File: config.mk
export PLATFORM = ihp-sg13g2
export DESIGN_NAME = sdram_host_port
export DESIGN_NICKNAME = d
export VERILOG_FILES = /design/src/rtl/sdram_host_pkg.sv /design/src/rtl/sdram_host_port.sv
export SDC_FILE = /design/constraint.sdc
export NUM_CORES = 1
export LEC_CHECK = 0
export BUFFER_PORTS_ARGS = -buffer_cell sg13g2_buf_1
export CORE_AREA = 18 18 128 131
export CTS_CLUSTER_SIZE = 6
export DETAILED_ROUTE_END_ITERATION = 8
export DIE_AREA = 0 0 146 149
export PLACE_DENSITY = 0.77
export RECOVER_POWER = 50
export SETUP_SLACK_MARGIN = 0.02
export SYNTH_ARGS = -nofsm -noshare
export SYNTH_HDL_FRONTEND = slang
export SYNTH_SLANG_ARGS = --single-unit
File: constraint.sdc
create_clock -name clk -period 0.83 [get_ports clk]
set_input_delay 0.083 -clock clk [delete_from_list [all_inputs] [get_ports clk]]
set_output_delay 0.083 -clock clk [all_outputs]
set_load 0.01 [all_outputs]
File: src/rtl/sdram_host_pkg.sv
// Shared types and FSM state encodings for sdram_host_port.
package sdram_host_pkg;

    typedef logic [23:0] ram_addr_t;
    typedef logic [15:0] ram_data_t;
    typedef logic [2:0]  state_t;

    localparam state_t ST_IDLE    = 3'd0;
    localparam state_t ST_ISSUE   = 3'd1;
    localparam state_t ST_WAIT_RD = 3'd2;
    localparam state_t ST_GUARD   = 3'd3;
    localparam state_t ST_DRAIN   = 3'd4;

endpackage

File: src/rtl/sdram_host_port.sv
// CPU-side initiator for the SDRAM FIFO interface: one request in flight, one read outstanding.
// Define SDRAM_HOST_TIMEOUT_EN to add the read timeout and stale-read draining.
module sdram_host_port
    import sdram_host_pkg::*;
#(
    parameter int ACK_GUARD      = 2
`ifdef SDRAM_HOST_TIMEOUT_EN
    ,
    parameter int TIMEOUT_CYCLES = 1024,
    parameter int STALE_W        = 3
`endif
) (
    input  logic        clk,
    input  logic        rst,
    input  logic        req_valid,
    output logic        req_ready,
    input  logic        req_we,
    input  logic [23:0] req_addr,
    input  logic [15:0] req_wdata,
    output logic        rsp_valid,
    output logic [15:0] rsp_rdata,
    output logic        rsp_err,
    output logic [23:0] ram_addr,
    output logic [15:0] ram_wr_data,
    output logic        ram_wr_en,
    output logic        ram_rd_en,
    input  logic        ram_busy,
    input  logic        ram_rd_ready,
    input  logic [15:0] ram_rd_data,
    output logic        ram_rd_ack
);

    localparam int GUARD_W = $clog2(ACK_GUARD + 1);

    state_t             state;
    logic [GUARD_W-1:0] guard_cnt;
    logic               idle_open;

`ifdef SDRAM_HOST_TIMEOUT_EN
    localparam int WAIT_W = $clog2(TIMEOUT_CYCLES + 1);

    logic [WAIT_W-1:0]  wait_cnt;
    logic [STALE_W-1:0] stale_cnt;

    // New requests stay blocked until every abandoned read has been drained.
    assign idle_open = !ram_busy && (stale_cnt == '0);
`else
    assign idle_open = !ram_busy;
    assign rsp_err   = 1'b0;
`endif

    always_ff @(posedge clk) begin
        if (!rst) begin
            state       <= ST_IDLE;
            guard_cnt   <= '0;
            req_ready   <= 1'b0;
            rsp_valid   <= 1'b0;
            rsp_rdata   <= '0;
            ram_addr    <= '0;
            ram_wr_data <= '0;
            ram_wr_en   <= 1'b0;
            ram_rd_en   <= 1'b0;
            ram_rd_ack  <= 1'b0;
`ifdef SDRAM_HOST_TIMEOUT_EN
            rsp_err     <= 1'b0;
            wait_cnt    <= '0;
            stale_cnt   <= '0;
`endif
        end else begin
            rsp_valid  <= 1'b0;
            ram_rd_ack <= 1'b0;
            case (state)
                ST_IDLE: begin
                    if (req_valid && req_ready) begin
                        ram_addr    <= req_addr;
                        ram_wr_data <= req_wdata;
                        ram_wr_en   <= req_we;
                        ram_rd_en   <= !req_we;
                        req_ready   <= 1'b0;
                        state       <= ST_ISSUE;
                    end
`ifdef SDRAM_HOST_TIMEOUT_EN
                    else if (stale_cnt != '0 && ram_rd_ready) begin
                        ram_rd_ack <= 1'b1;
                        req_ready  <= 1'b0;
                        state      <= ST_DRAIN;
                    end
`endif
                    else begin
                        req_ready <= idle_open;
                    end
                end
                // The enable is held through busy cycles; the FIFO takes it on the first non-busy edge.
                ST_ISSUE: begin
                    if (!ram_busy) begin
                        ram_wr_en <= 1'b0;
                        ram_rd_en <= 1'b0;
                        state     <= ram_rd_en ? ST_WAIT_RD : ST_IDLE;
`ifdef SDRAM_HOST_TIMEOUT_EN
                        wait_cnt  <= '0;
`endif
                    end
                end
                ST_WAIT_RD: begin
                    if (ram_rd_ready) begin
                        rsp_valid  <= 1'b1;
                        rsp_rdata  <= ram_rd_data;
                        ram_rd_ack <= 1'b1;
                        guard_cnt  <= '0;
                        state      <= ST_GUARD;
`ifdef SDRAM_HOST_TIMEOUT_EN
                        rsp_err    <= 1'b0;
`endif
                    end
`ifdef SDRAM_HOST_TIMEOUT_EN
                    else if (wait_cnt == WAIT_W'(TIMEOUT_CYCLES - 1)) begin
                        rsp_valid <= 1'b1;
                        rsp_err   <= 1'b1;
                        rsp_rdata <= '0;
                        if (stale_cnt != '1) begin
                            stale_cnt <= stale_cnt + 1'b1;
                        end
                        state     <= ST_IDLE;
                    end else begin
                        wait_cnt <= wait_cnt + 1'b1;
                    end
`endif
                end
                // Covers the lag before the read-data FIFO's not-empty flag reflects the pop.
                ST_GUARD: begin
                    if (guard_cnt == GUARD_W'(ACK_GUARD - 1)) begin
                        state <= ST_IDLE;
                    end else begin
                        guard_cnt <= guard_cnt + 1'b1;
                    end
                end
                ST_DRAIN: begin
`ifdef SDRAM_HOST_TIMEOUT_EN
                    stale_cnt <= stale_cnt - 1'b1;
                    guard_cnt <= '0;
                    state     <= ST_GUARD;
`else
                    state     <= ST_IDLE;
`endif
                end
                default: begin
                    state <= ST_IDLE;
                end
            endcase
        end
    end

endmodule
### Yosys cells after proc, flatten, opt, wreduce, memory -nomap -nowiden

Cells that the tools add are included.

| operators by class | value |
|---|---|
| mux-type cells | 16 |
| eq/ne operators | 9 |
| add/subtract/negate cells | 1 |
| reductions and logical operators | 12 |

Operators with widths:

| cell | number |
|---|---|
| $mux W3 | 4 |
| $pmux W3 S4 | 1 |
| $ne A2 B2 Y1 const B | 5 |
| $eq A3 B2 Y1 const B | 2 |
| $mux W2 | 3 |
| $reduce_and A2 Y1 | 3 |
| $reduce_and A3 Y1 | 2 |
| $mux W1 | 5 |
| $pmux W1 S2 | 2 |
| $pmux W2 S2 | 1 |
| $reduce_and A4 Y1 | 1 |
| $reduce_bool A2 Y1 | 2 |
| $eq A3 B1 Y1 const B | 1 |
| $logic_not A3 Y1 | 1 |
| $add A2 B1 Y2 const B | 1 |
| $eq A2 B1 Y1 const B | 1 |
| $logic_not A1 Y1 | 2 |
| $logic_and A1 B1 Y1 | 1 |

| storage, ports and cells | value |
|---|---|
| register bits | 65 |
| logic and storage cells | 47 |
| output and inout port bits | 62 |

### Logic depth before layout (Yosys ltp)

Gate-level depths: netlist of the first run.

| depth | value |
|---|---|
| depth in word-level cells | 3 |
| gate-level depth with buffers | 6 |
| mapped depth without buffers | 3 |

### Least setup slack after synthesis of the first run

Ideal clock, no wire load.

| timing | value |
|---|---|
| path kind | reg-to-reg |
| start | register state[0] |
| end | register rsp_rdata[10] |
| arrival | 0.750 ns |
| slack | -0.038 ns |
| stages on the path, launching flop included | 7 |
| data required time | 0.713 ns |
| library setup time | 0.117 ns |
| cell sequence | dfrbpq_1 -> buf_8 -> nand3b_1 -> buf_4 -> buf_8 -> mux2_1 -> and2_1 |

| on the way | value |
|---|---|
| cells in the longest elaborated chain, start to end | 2 |

Ends and longest elaborated chain:

| what | line | text |
|---|---|---|
| start, declared | sdram_host_port.sv:35 | `state_t state;` |
| start signal, assigned | sdram_host_port.sv:98 | `state <= ram_rd_en ? ST_WAIT_RD : ST_IDLE;` |
| $eq A3 B2 Y1 | sdram_host_port.sv:72 | `case (state)` |
| $reduce_and A2 Y1 (no source line) | -- |  |
| end signal, assigned | sdram_host_port.sv:107 | `rsp_rdata <= ram_rd_data;` |
| end, declared | sdram_host_port.sv:21 | `output logic [15:0] rsp_rdata,` |

Every way passes these cells.
A chain may end at the register's enable or synchronous reset.

### Final worst setup path of the first run

| timing | value |
|---|---|
| start | register state[1] |
| end | register ram_wr_data[14] |

| on the way | value |
|---|---|
| cells in the longest elaborated chain, start to end | 2 |

Ends and longest elaborated chain:

| what | line | text |
|---|---|---|
| $logic_not A3 Y1 | sdram_host_port.sv:72 |  |
| $reduce_and A2 Y1 (no source line) | -- |  |
| end signal, assigned | sdram_host_port.sv:76 | `ram_wr_data <= req_wdata;` |
| end, declared | sdram_host_port.sv:24 | `output logic [15:0] ram_wr_data,` |

Every way passes these cells.

==> results of run 1 <==
routing by layer:
metal | up-vias | part of all wire, % | wire, um
Metal5 | - | 0 | 0
Metal4 | 0 | 4.9 | 710
Metal3 | 115 | 35 | 5078
Metal2 | 1376 | 60 | 8580
Metal1 | 1552 | - | -
through the flow:
stage / instance area [um^2] / std cells / setup WS [ns] / power (mW)
2_1_floorplan: 5861 / 348 / -0.03459 / 4.526
3_3_place_gp: 7024 / 491 / -0.01978 / 4.729
3_5_place_dp: 7024 / 491 / -0.06092 / 4.743
4_1_cts: 8228 / 551 / -0.02059 / 7.141
5_1_grt: 8526 / 562 / -0.1060 / 7.410
6_report: 8526 / 562 / -0.07696 / 7.173
cells by family (layout without fill, tap and decap cells):
kind of cell           Yosys count  in the layout
AO/OA/AOI/OAI                   89             89
buffers and inverters           33            247
flip-flops                      64             64
multiplexers                    17             17
other                            2             65
AND/OR/NAND/NOR                 80             80
power breakdown:
part | internal, mW | total, mW | switching [mW]
sequential | 4.27 | 4.29 | 0.0259
clock | 1.45 | 2.27 | 0.818
combinational | 0.336 | 0.615 | 0.280
path summary, 6_finish.rpt:
| check | from | endpoint | cells past startpoint |
|---|---|---|---|
| min | ram_rd_data[13] | rsp_rdata[13] | 3 |
| min reg2reg | guard_cnt[1] | guard_cnt[1] | 2 |
| max | state[1] | ram_wr_data[14] | 5 |
| max reg2reg | state[1] | ram_wr_data[14] | 5 |
cells in the mapped netlist (all sizes together):
cell type	count	area share (%)
tielo	1	0.14
nand3b	3	0.72
nand3	41	7.0
and2	17	2.9
nand2b	2	0.34
nor2b	3	0.51
tiehi	1	0.14
buf	31	5.7
o21ai	41	7.0
dfrbpq	64	59
a21oi	44	7.5
a22oi	2	0.41
nand4	1	0.20
nor2	3	0.41
nor4	1	0.20
nand2	7	0.96
a221oi	2	0.55
inv	2	0.20
or2	2	0.34
mux2	17	5.8
sequential cells by signal, summed over array words and instances (netlist names):
name,count
ram_wr_data,16
ram_rd_ack,1
state,2
rsp_rdata,16
req_ready,1
ram_addr,24
ram_rd_en,1
guard_cnt,2
ram_wr_en,1
placed cells by master (no fill, tap or decap), types with 3 or more instances in the layout:
cell type / count
a21oi_1: 42
and2_1: 16
buf_1: 142
buf_16: 3
buf_2: 9
buf_4: 7
buf_8: 42
dfrbpq_1: 61
dfrbpq_2: 3
dlygate4sd3_1: 42
mux2_1: 17
nand2_1: 6
nand3_1: 41
nand3b_1: 3
o21ai_1: 41
tiehi: 64
critical path, cell delays in order, from the launching register on:
cell      delay [ns]
dfrbpq_2        0.20
or2_1           0.14
buf_8           0.11
buf_1           0.09
o21ai_1         0.12
a21oi_1         0.11
final cells by class:
| cell class | count | share of cell area, % |
|---|---|---|
| Sequential cell | 64 | 36.84 |
| Inverter | 2 | 0.1277 |
| Tie cell | 65 | 5.533 |
| Clock buffer | 17 | 4.597 |
| Multi-Input combinational cell | 186 | 22.00 |
| Timing Repair Buffer | 228 | 30.90 |
repair_timing:
action / in CTS / in global routing
pin swaps: 34 / 41
gates resized for setup: 17 / 23
hold buffers: 41 / 1
setup buffers: 2 / 11
setup endpoints to repair: 57 / 58
gates cloned: 0 / 0
hold endpoints to repair: 42 / 1
==> results.md, run 1 <==
- Synthesized area: 5314 um^2
- Outcome: finished with violations
- Leakage: 292.0 nW
- Critical path arrival: 1.10 ns
- Period minus WS final: 0.9070 ns
- Post-DRT Antenna Nets: 0
- Via count: 3,043
- Yosys reg bits: 64
- CP Class: reg -> reg
- Drt first-iter violations: 206
- HP Class: in -> reg
- CTS tree: done
- Last weighted congestion value of the routability-driven placer: 0.5428
- PD cells: 841.3 nW/um^2
- Post-synthesis simple-gate area fraction: 13.59%
- Core footprint: 12,000 um^2
- Die Footprint: 21,750 um^2
- WHS: 0.01618 ns
- First-pass GRT wire length: 21,210 um
- Worst rel slew slack: 92.60%
- Sum of negative setup slack: -0.9390 ns
- Clock transition at path regs: 0.03 ns
- Port buffer count: 122
- Die Span X: 146 um
- Initial antenna violation count: 0
- Number of buffers created by CTS: 17
- Pin count of the biggest net entering global routing: 17
- Drt first pass iters: 4
- Crit. End Element: register
- Failing checks: max-fanout violations, negative setup slack
- Diode count: 0
- Yosys cell types: 23
- Well Taps: 0
- Post-route setup slack: -0.07696 ns
- Hold Fails Final Rpt: 0
- CP Launch Type: register
- Total GRT Usage: 8.766%
- Fin Clk Skew: 0.001869 ns
- Final Max Tran Viols: 0
- Gate Count Post-Synth: 285
- Grt peak-use layer: Metal2
- Metal3 Resource Use GR: 11.06%
- Die height: 149 um
- WL/cell: 25.57 um
- Maximum vdd drop: 15,480 uV
- Max-fanout violation count: 1
- Syn Area/Cell: 18.65 um^2
- Total Nets Final: 626
- # rows: 29
- GRT overflow: 0
- Clock root buffer: buf_4
- Slew @ Worst Pin: 0.1854 ns
- Sink Count: 64
- R2R setup slack: -0.08 ns
- Post-synthesis sequential area ratio: 59.00%
- Metal2 GRT Util: 25.90%
- Main combinational cell family by area after synthesis: compound AO/OA/AOI/OAI gates
- Max Fclk: 1103 MHz
- Post-synthesis mux area share: 5.804%
- MaxCap Viol Count: 0
- Maximum net fanout on the critical path: 8
- Multi-input gate area: 1876 um^2
- Max clock buf depth: 2
- Worst-Skew Late Latency: 0.33 ns
- DR vias/cell: 5.415
- H-tree level count: 4
- Vias in the first global route: 3,047
- RSZ-0062 raised after global routing: true
- Filler cells: 529
- Share of layout cells above drive strength 1: 12.46%
- Setup violators final: 40
- Area growth from synthesis to layout: 60.43%
- Routing usage on Metal4: 0.2847%
- Starting Density: 44.30%
- DP HPWL: 9981 um
- Storage cell area: 3141 um^2
- Final WL: 14,370 um
- Final worst path period share: 109.3%
- Complex-gate fraction of the synthesized area: 15.46%
- Warnings, synthesis: 1
- CP Data Required Time: 1.02 ns
- Drt drc: 0
- Util after Layout: 71.07%
- XOR/XNOR share of the synthesized area: 0%
- # IOs: 124
(Power assumes the default switching activity.)
==> inputs of run 2 (changes only) <==
ABC_AREA = 1   (was unset)
CORE_AREA = 18 18 127 130   (was 18 18 128 131)
DIE_AREA = 0 0 145 148   (was 0 0 146 149)
HOLD_SLACK_MARGIN = 0.02   (was unset)
==> run 2 against run 1 <==
Effect of this change: the flow still finishes with violations (max-fanout violations, negative setup slack); first-iteration DRC count rose by 9.7%; global-route usage fell by 0.17 points; combinational power is 56% higher; synthesized cell count grew 8.1%; core utilization rose by 2.2 points; cell count increased by 10%; hold slack gained 0.060 ns; sequential power grew 4%; routed wire length fell by 7.2%; clock-buffer cell count is 15 higher; clock power is 13% higher; largest power group unchanged; highest routed layer unchanged.
==> results.md, run 2 <==
- Final Max Tran Viols: 0 (unchanged)
- Top reg by flops: ram_addr
- Psw: 1.411 mW (+26%)
- Clock transition at path regs: 0.03 ns (about the same)
- Post-synthesis simple-gate area fraction: 5.546% (-8.0 points)
- Largest registers: ram_addr: 24 flops, ram_wr_data: 16 flops, rsp_rdata: 16 flops
- Period minus WS final: 0.9109 ns (+0.003952 ns)
- Sum of negative setup slack: -2.461 ns (-1.522 ns)
- Clock root buffer: buf_4
- WHS: 0.07653 ns (+0.06035 ns)
- Total GRT Usage: 8.597% (-0.17 points)
- MaxCap Viol Count: 0 (unchanged)
- Critical path arrival: 1.10 ns (about the same)
- Synth top cells by count: 65 x inv_1, 64 x dfrbpq_1, 61 x a21oi_1
- Max-fanout violation count: 1 (unchanged)
- Setup violators final: 61 (+53%)
- Filler cells: 527 (-0.38%)
- GRT overflow: 0 (unchanged)
- Syn Area/Cell: 16.78 um^2 (-10%)
- Port buffer count: 122 (unchanged)
- Maximum net fanout on the critical path: 8 (unchanged)
- Die Span X: 145 um (-0.68%)
- R2R setup slack: -0.08 ns (about the same)
- Synth area leaders: dfrbpq_1 61%, a21oi_1 11%, o21ai_1 10%
- Slew @ Worst Pin: 0.1813 ns (-0.004126 ns)
- Share of layout cells above drive strength 1: 11.77% (-0.68 points)
- Gate Count Post-Synth: 308 (+8.1%)
- Leakage: 277.7 nW (-4.9%)
- Max clock buf depth: 2 (unchanged)
- Synthesized area: 5169 um^2 (-2.7%)
- Max Fclk: 1098 MHz (-0.43%)
- Core footprint: 11,890 um^2 (-0.88%)
- Commonest non-fill, non-tap cells in the layout: 162 x buf_1, 64 x tiehi, 63 x inv_1
- Combinational Power Share: 12.0% (+3.4 points)
- HP Class: in -> reg
- Sink Count: 64 (unchanged)
- Worst rel slew slack: 92.77% (+0.16 points)
- Worst-Skew Late Latency: 0.32 ns (about the same)
- Synth top area share: 60.65% (+1.7 points)
- Clock Power Share: 32.1% (+0.5 points)
- Grt peak-use layer: Metal2
- Die Footprint: 21,460 um^2 (-1.4%)
- Total Nets Final: 669 (+6.9%)
- Post-route setup slack: -0.08091 ns (-0.003952 ns)
- Final WL: 13,340 um (-7.2%)
- Top_reg_cell synth: dfrbpq_1
- Yosys cell types: 20 (-13%)
- Routing usage on Metal4: 0.1100% (-0.17 points)
- DP HPWL: 8945 um (-10%)
- Commonest non-fill, non-tap cell in the layout: buf_1
- XOR/XNOR share of the synthesized area: 0% (unchanged)
- Post-synthesis sequential area ratio: 60.65% (+1.7 points)
- PD cells: 918.3 nW/um^2 (+9.1%)
- Failing checks: max-fanout violations, negative setup slack
- # IOs: 124 (unchanged)
- Starting Density: 43.47% (-0.83 points)
- Place WS: -0.08610 ns (-0.02518 ns)
- Area growth from synthesis to layout: 68.45%
- RSZ-0062 raised after global routing: true
- Int Pwr: 6.584 mW (+8.8%)
- Warnings, synthesis: 1 (unchanged)
- Well Taps: 0 (unchanged)
- Util after Layout: 73.22% (+2.2 points)
- Metal2 GRT Util: 24.60% (-1.3 points)
- Hold Fails Final Rpt: 0 (unchanged)
- H-tree level count: 4 (unchanged)
- Complex-gate fraction of the synthesized area: 20.88% (+5.4 points)
- Last weighted congestion value of the routability-driven placer: 0.5585 (+2.9%)
- Max reg flops: 24 (unchanged)
- DR vias/cell: 4.732 (-13%)
- Pin count of the biggest net entering global routing: 17 (unchanged)
- Number of buffers created by CTS: 17 (unchanged)
- Via count: 2,934 (-3.6%)
- First-pass GRT wire length: 20,410 um (-3.8%)
- Most numerous cell in the Yosys netlist: inv_1
- Initial antenna violation count: 0 (unchanged)
- Die height: 148 um (-0.67%)
- CTS tree: done
- CP Launch Type: register
- Yosys reg bits: 64 (unchanged)
- CP Data Required Time: 1.02 ns (about the same)
- Maximum vdd drop: 16,700 uV (+7.9%)
- CP Class: reg -> reg
- Seq pwr share: 55.9% (-3.9 points)
- Vias in the first global route: 2,952 (-3.1%)
- Cell taking the most area after synthesis: dfrbpq_1
- # rows: 29 (unchanged)
- Final worst path period share: 109.7% (+0.48 points)
- Main combinational cell family by area after synthesis: compound AO/OA/AOI/OAI gates
- WL/cell: 21.51 um (-16%)
- Post-synthesis mux area share: 0% (-5.8 points)
- Fin Clk Skew: 0.002690 ns (+0.0008207 ns)
- Crit. End Element: register
- Drt first pass iters: 4 (unchanged)
- Drt drc: 0 (unchanged)
- Post-DRT Antenna Nets: 0 (unchanged)
- Drt first-iter violations: 226 (+9.7%)
- Metal3 Resource Use GR: 11.55% (+0.49 points)
- Outcome: finished with violations
- Sw frac: 17.65% (+2.0 points)
- Diode count: 0 (unchanged)
[run 2: changes by cell type in the layout (fill, tap and decap cells not counted), sizes merged, moves of 8 or more]
cell and change:
a21oi +17, and2 -17, buf +10, dlygate4sd3 +16, inv +64, mux2 -17
nand2 +8, nand3 -37, o21ai +17
[run 2: worst paths after layout]
check,startpoint,to,cells past startpoint
hold reg to reg,guard_cnt[1],guard_cnt[1],2
setup reg to reg,state[0],ram_wr_data[12],7
hold / removal,rst,guard_cnt[0],4
setup / recovery,state[0],ram_wr_data[12],7
[run 2: cells by family (layout without fill, tap and decap cells)]
kind of cell / after synthesis / after routing
AND/OR/NAND/NOR: 35 / 35
other: 2 / 65
buffers and inverters: 88 / 337
flip-flops: 64 / 64
AO/OA/AOI/OAI: 119 / 119
[run 2: repair_timing]
item	in CTS	in global routing
pin swaps	5	5
hold endpoints to repair	59	0
setup buffers	12	7
endpoints found under the setup margin	62	64
gates resized for setup	20	23
hold buffers	58	0
[run 2: layout make-up]
| class | instances | area (um^2) | share of cell area (%) |
|---|---|---|---|
| sequential | 64 | 3139 | 36.05 |
| timing repair buffer | 239 | 2801 | 32.17 |
| multi-input combinational | 154 | 1430 | 16.42 |
| tie | 65 | 471.7 | 5.418 |
| inverter | 66 | 364.7 | 4.188 |
| clock buffer | 32 | 500.8 | 5.751 |
[run 2: through the flow]
step	power, mW	area, um^2	std cells
after floorplan	4.839	5628	371
after global placement	5.103	6746	514
after detailed placement	5.129	6746	514
after CTS	7.973	8506	616
after global routing	8.297	8707	620
final	7.996	8707	620
[run 2: layer usage]
metal	wire length, um	up-vias
Metal5	0	-
Metal3	5128	54
Metal1	-	1588
Metal2	7882	1292
Metal4	327	0
[run 2: power groups by stage]
stage               Sequential [mW]  Combinational (mW)  Clock [mW]
finish                         4.47               0.960        2.57
global route                   4.48                1.05        2.77
CTS                            4.47               0.881        2.62
detailed placement             4.51               0.621           0
global placement               4.50               0.602           0
floorplan                      4.52               0.315           0
[run 2: worst max-delay path: stages (launching register included)]
cell and delay [ns]:
dfrbpq_2 0.20, nor2_2 0.07, inv_2 0.04, nor2_2 0.11
buf_8 0.14, buf_8 0.08, o21ai_1 0.06, a21oi_1 0.08
==> inputs of run 3 (changes only) <==
CORE_AREA = 18 18 118 121   (was 18 18 127 130)
DIE_AREA = 0 0 136 139   (was 0 0 145 148)
PLACE_DENSITY = 0.86   (was 0.77)
clock period = 1.12 ns   (was 0.83 ns; I/O delays follow)
==> run 3 against run 2 <==
Effect of this change: the run ends with max-fanout violations unresolved; critical path depth unchanged; combinational power decreased by 42%; register-to-register slack improved by 0.18 ns; total power decreased by 31%; clock-buffer cell count decreased by 15; routed wire length decreased by 1.3%; clock skew increased by 0.00067 ns; non-clock buffer count decreased by 23; hold slack got worse by 0.040 ns; via count decreased by 0.37%; critical endpoint is now ram_addr[6]; highest routed layer is now Metal5.
==> results.md, run 3 (synthesized netlist as in run 2, its figures left out) <==
- Number of buffers created by CTS: 17 (unchanged)
- Area growth from synthesis to layout: 52.19%
- GRT overflow: 0 (unchanged)
- Setup violators final: 0 (-100%)
- Max Fclk: 976.3 MHz (-11%)
- DP HPWL: 8986 um (+0.45%)
- Final WL: 13,170 um (-1.3%)
- Drt drc: 0 (unchanged)
- # rows: 27 (-6.9%)
- Vias in the first global route: 2,871 (-2.7%)
- Clock root buffer: buf_4
- Post-route setup slack: 0.09569 ns (+0.1766 ns)
- Worst-Skew Late Latency: 0.33 ns (about the same)
- CP Data Required Time: 1.33 ns (+0.31 ns)
- Die Span X: 136 um (-6.2%)
- Maximum net fanout on the critical path: 8 (unchanged)
- RSZ-0062 raised after global routing: true
- Place WS: 0.1118 ns (+0.1979 ns)
- Initial antenna violation count: 0 (unchanged)
- Diode count: 0 (unchanged)
- Outcome: finished with violations
- WL/cell: 22.63 um (+5.2%)
- Post-DRT Antenna Nets: 0 (unchanged)
- Final Total Pwr: 5.555 mW (-31%)
- Metal4 wire length: 677 um (+110%)
- Top reg by flops: ram_addr
- Sum of negative setup slack: 0 ns (+2.461 ns)
- Maximum vdd drop: 10,660 uV (-36%)
- CP Launch Type: register
- WHS: 0.03621 ns (-0.04032 ns)
- First-pass GRT wire length: 20,270 um (-0.71%)
- Post-route cell area: 7867 um^2 (-9.6%)
- HP Class: in -> reg
- Slew @ Worst Pin: 0.1877 ns (+0.006398 ns)
- Sink Count: 64 (unchanged)
- Period minus WS final: 1.024 ns (+0.1134 ns)
- Final worst path period share: 91.46% (-18 points)
- Drt first-iter violations: 138 (-39%)
- Final Max Tran Viols: 0 (unchanged)
- Drt first pass iters: 4 (unchanged)
- Last weighted congestion value of the routability-driven placer: 0.5506 (-1.4%)
- Die height: 139 um (-6.1%)
- Leakage: 205.7 nW (-26%)
- Failing checks: max-fanout violations
- CTS tree: done
- Hold Fails Final Rpt: 0 (unchanged)
- # IOs: 124 (unchanged)
- Pin count of the biggest net entering global routing: 17 (unchanged)
- Via count: 2,923 (-0.37%)
- Fin Clk Skew: 0.003358 ns (+0.0006677 ns)
- Area after DPL: 6541 um^2 (-3.0%)
- Starting Density: 50.98% (+7.5 points)
- Max-fanout violation count: 1 (unchanged)
- Commonest non-fill, non-tap cells in the layout: 152 x buf_1, 65 x inv_1, 64 x dfrbpq_1, 64 x tiehi, 61 x a21oi_1
- Worst rel slew slack: 92.51% (-0.26 points)
- H-tree level count: 4 (unchanged)
- Crit. End Element: register
- CP Class: reg -> reg
- Die Footprint: 18,900 um^2 (-12%)
- PD cells: 706.1 nW/um^2 (-23%)
- MaxCap Viol Count: 0 (unchanged)
- Critical path arrival: 1.23 ns (+0.13 ns)
- Port buffer count: 122 (unchanged)
- Metal3 wire length: 5030 um (-1.9%)
- DR vias/cell: 5.022 (+6.1%)
- Total Nets Final: 646 (-3.4%)
- Commonest non-fill, non-tap cell in the layout: buf_1
- Share of layout cells above drive strength 1: 4.811% (-7.0 points)
- Largest registers: ram_addr: 24 flops, ram_wr_data: 16 flops, rsp_rdata: 16 flops
- Clock transition at path regs: 0.03 ns (about the same)
- Well Taps: 0 (unchanged)
- Metal2 WL: 7456 um (-5.4%)
- Max clock buf depth: 2 (unchanged)
- Core footprint: 10,140 um^2 (-15%)
- Max reg flops: 24 (unchanged)
- Total GRT Usage: 9.819% (+1.2 points)
-- run 3: cell count changes in the layout (fill, tap and decap cells not counted), moves of 7 or more --
cell | previous run | this run
buf_8 | 34 | 19
a21oi_1 | 54 | 61
a21oi_2 | 7 | 0
buf_1 | 162 | 152
-- run 3: stage by stage --
stage | utilization, % | std cells
floorplan | - | 371
global route | 77.58 | 582
detailed placement | 64.50 | 508
CTS | 77.55 | 582
global placement | 64.50 | 508
finish | 77.58 | 582
-- run 3: path summary, 6_finish.rpt --
| kind | from | end | slack (ns) | cells after the start |
|---|---|---|---|---|
| min | ram_busy | req_ready | 0.04 | 3 |
| max | state[1] | ram_addr[6] | 0.1 | 7 |
| max reg2reg | state[1] | ram_addr[6] | 0.1 | 7 |
| min reg2reg | ram_wr_en | ram_wr_en | 0.31 | 2 |
-- run 3: cell type report --
type | count | area (um^2)
flip-flops and latches | 64 | 3135
fillers | 410 | 2273
repair buffers | 216 | 2141
multi-input cells | 154 | 1366
tie cells | 65 | 471.7
clock buffers | 17 | 391.9
inverters | 66 | 361.1
-- run 3: power by group --
part	internal [mW]	switching [mW]
combinational	0.272	0.285
clock	1.07	0.613
sequential	3.26	0.0479
total	4.61	0.946
-- run 3: routing by layer --
metal   track usage [%]  vias to the layer above  part of all wire, %
Metal3            13.34                      111                   38
Metal1                -                     1519                    -
Metal2            26.84                     1291                   57
Metal5                0                        -                0.046
Metal4           0.4836                        2                  5.1
-- run 3: critical path: stages (launching register included) --
cell and delay (ns):
dfrbpq_1 0.21, nor2_2 0.08, inv_1 0.05, nor2_2 0.10
buf_8 0.11, buf_1 0.16, buf_1 0.12, a21oi_1 0.07
-- run 3: repair_timing --
action	4_1_cts	5_1_grt
resized for setup	0	2
hold buffers	57	0
endpoints found under the hold margin	58	0
setup endpoints to repair	0	3
setup buffers	0	0
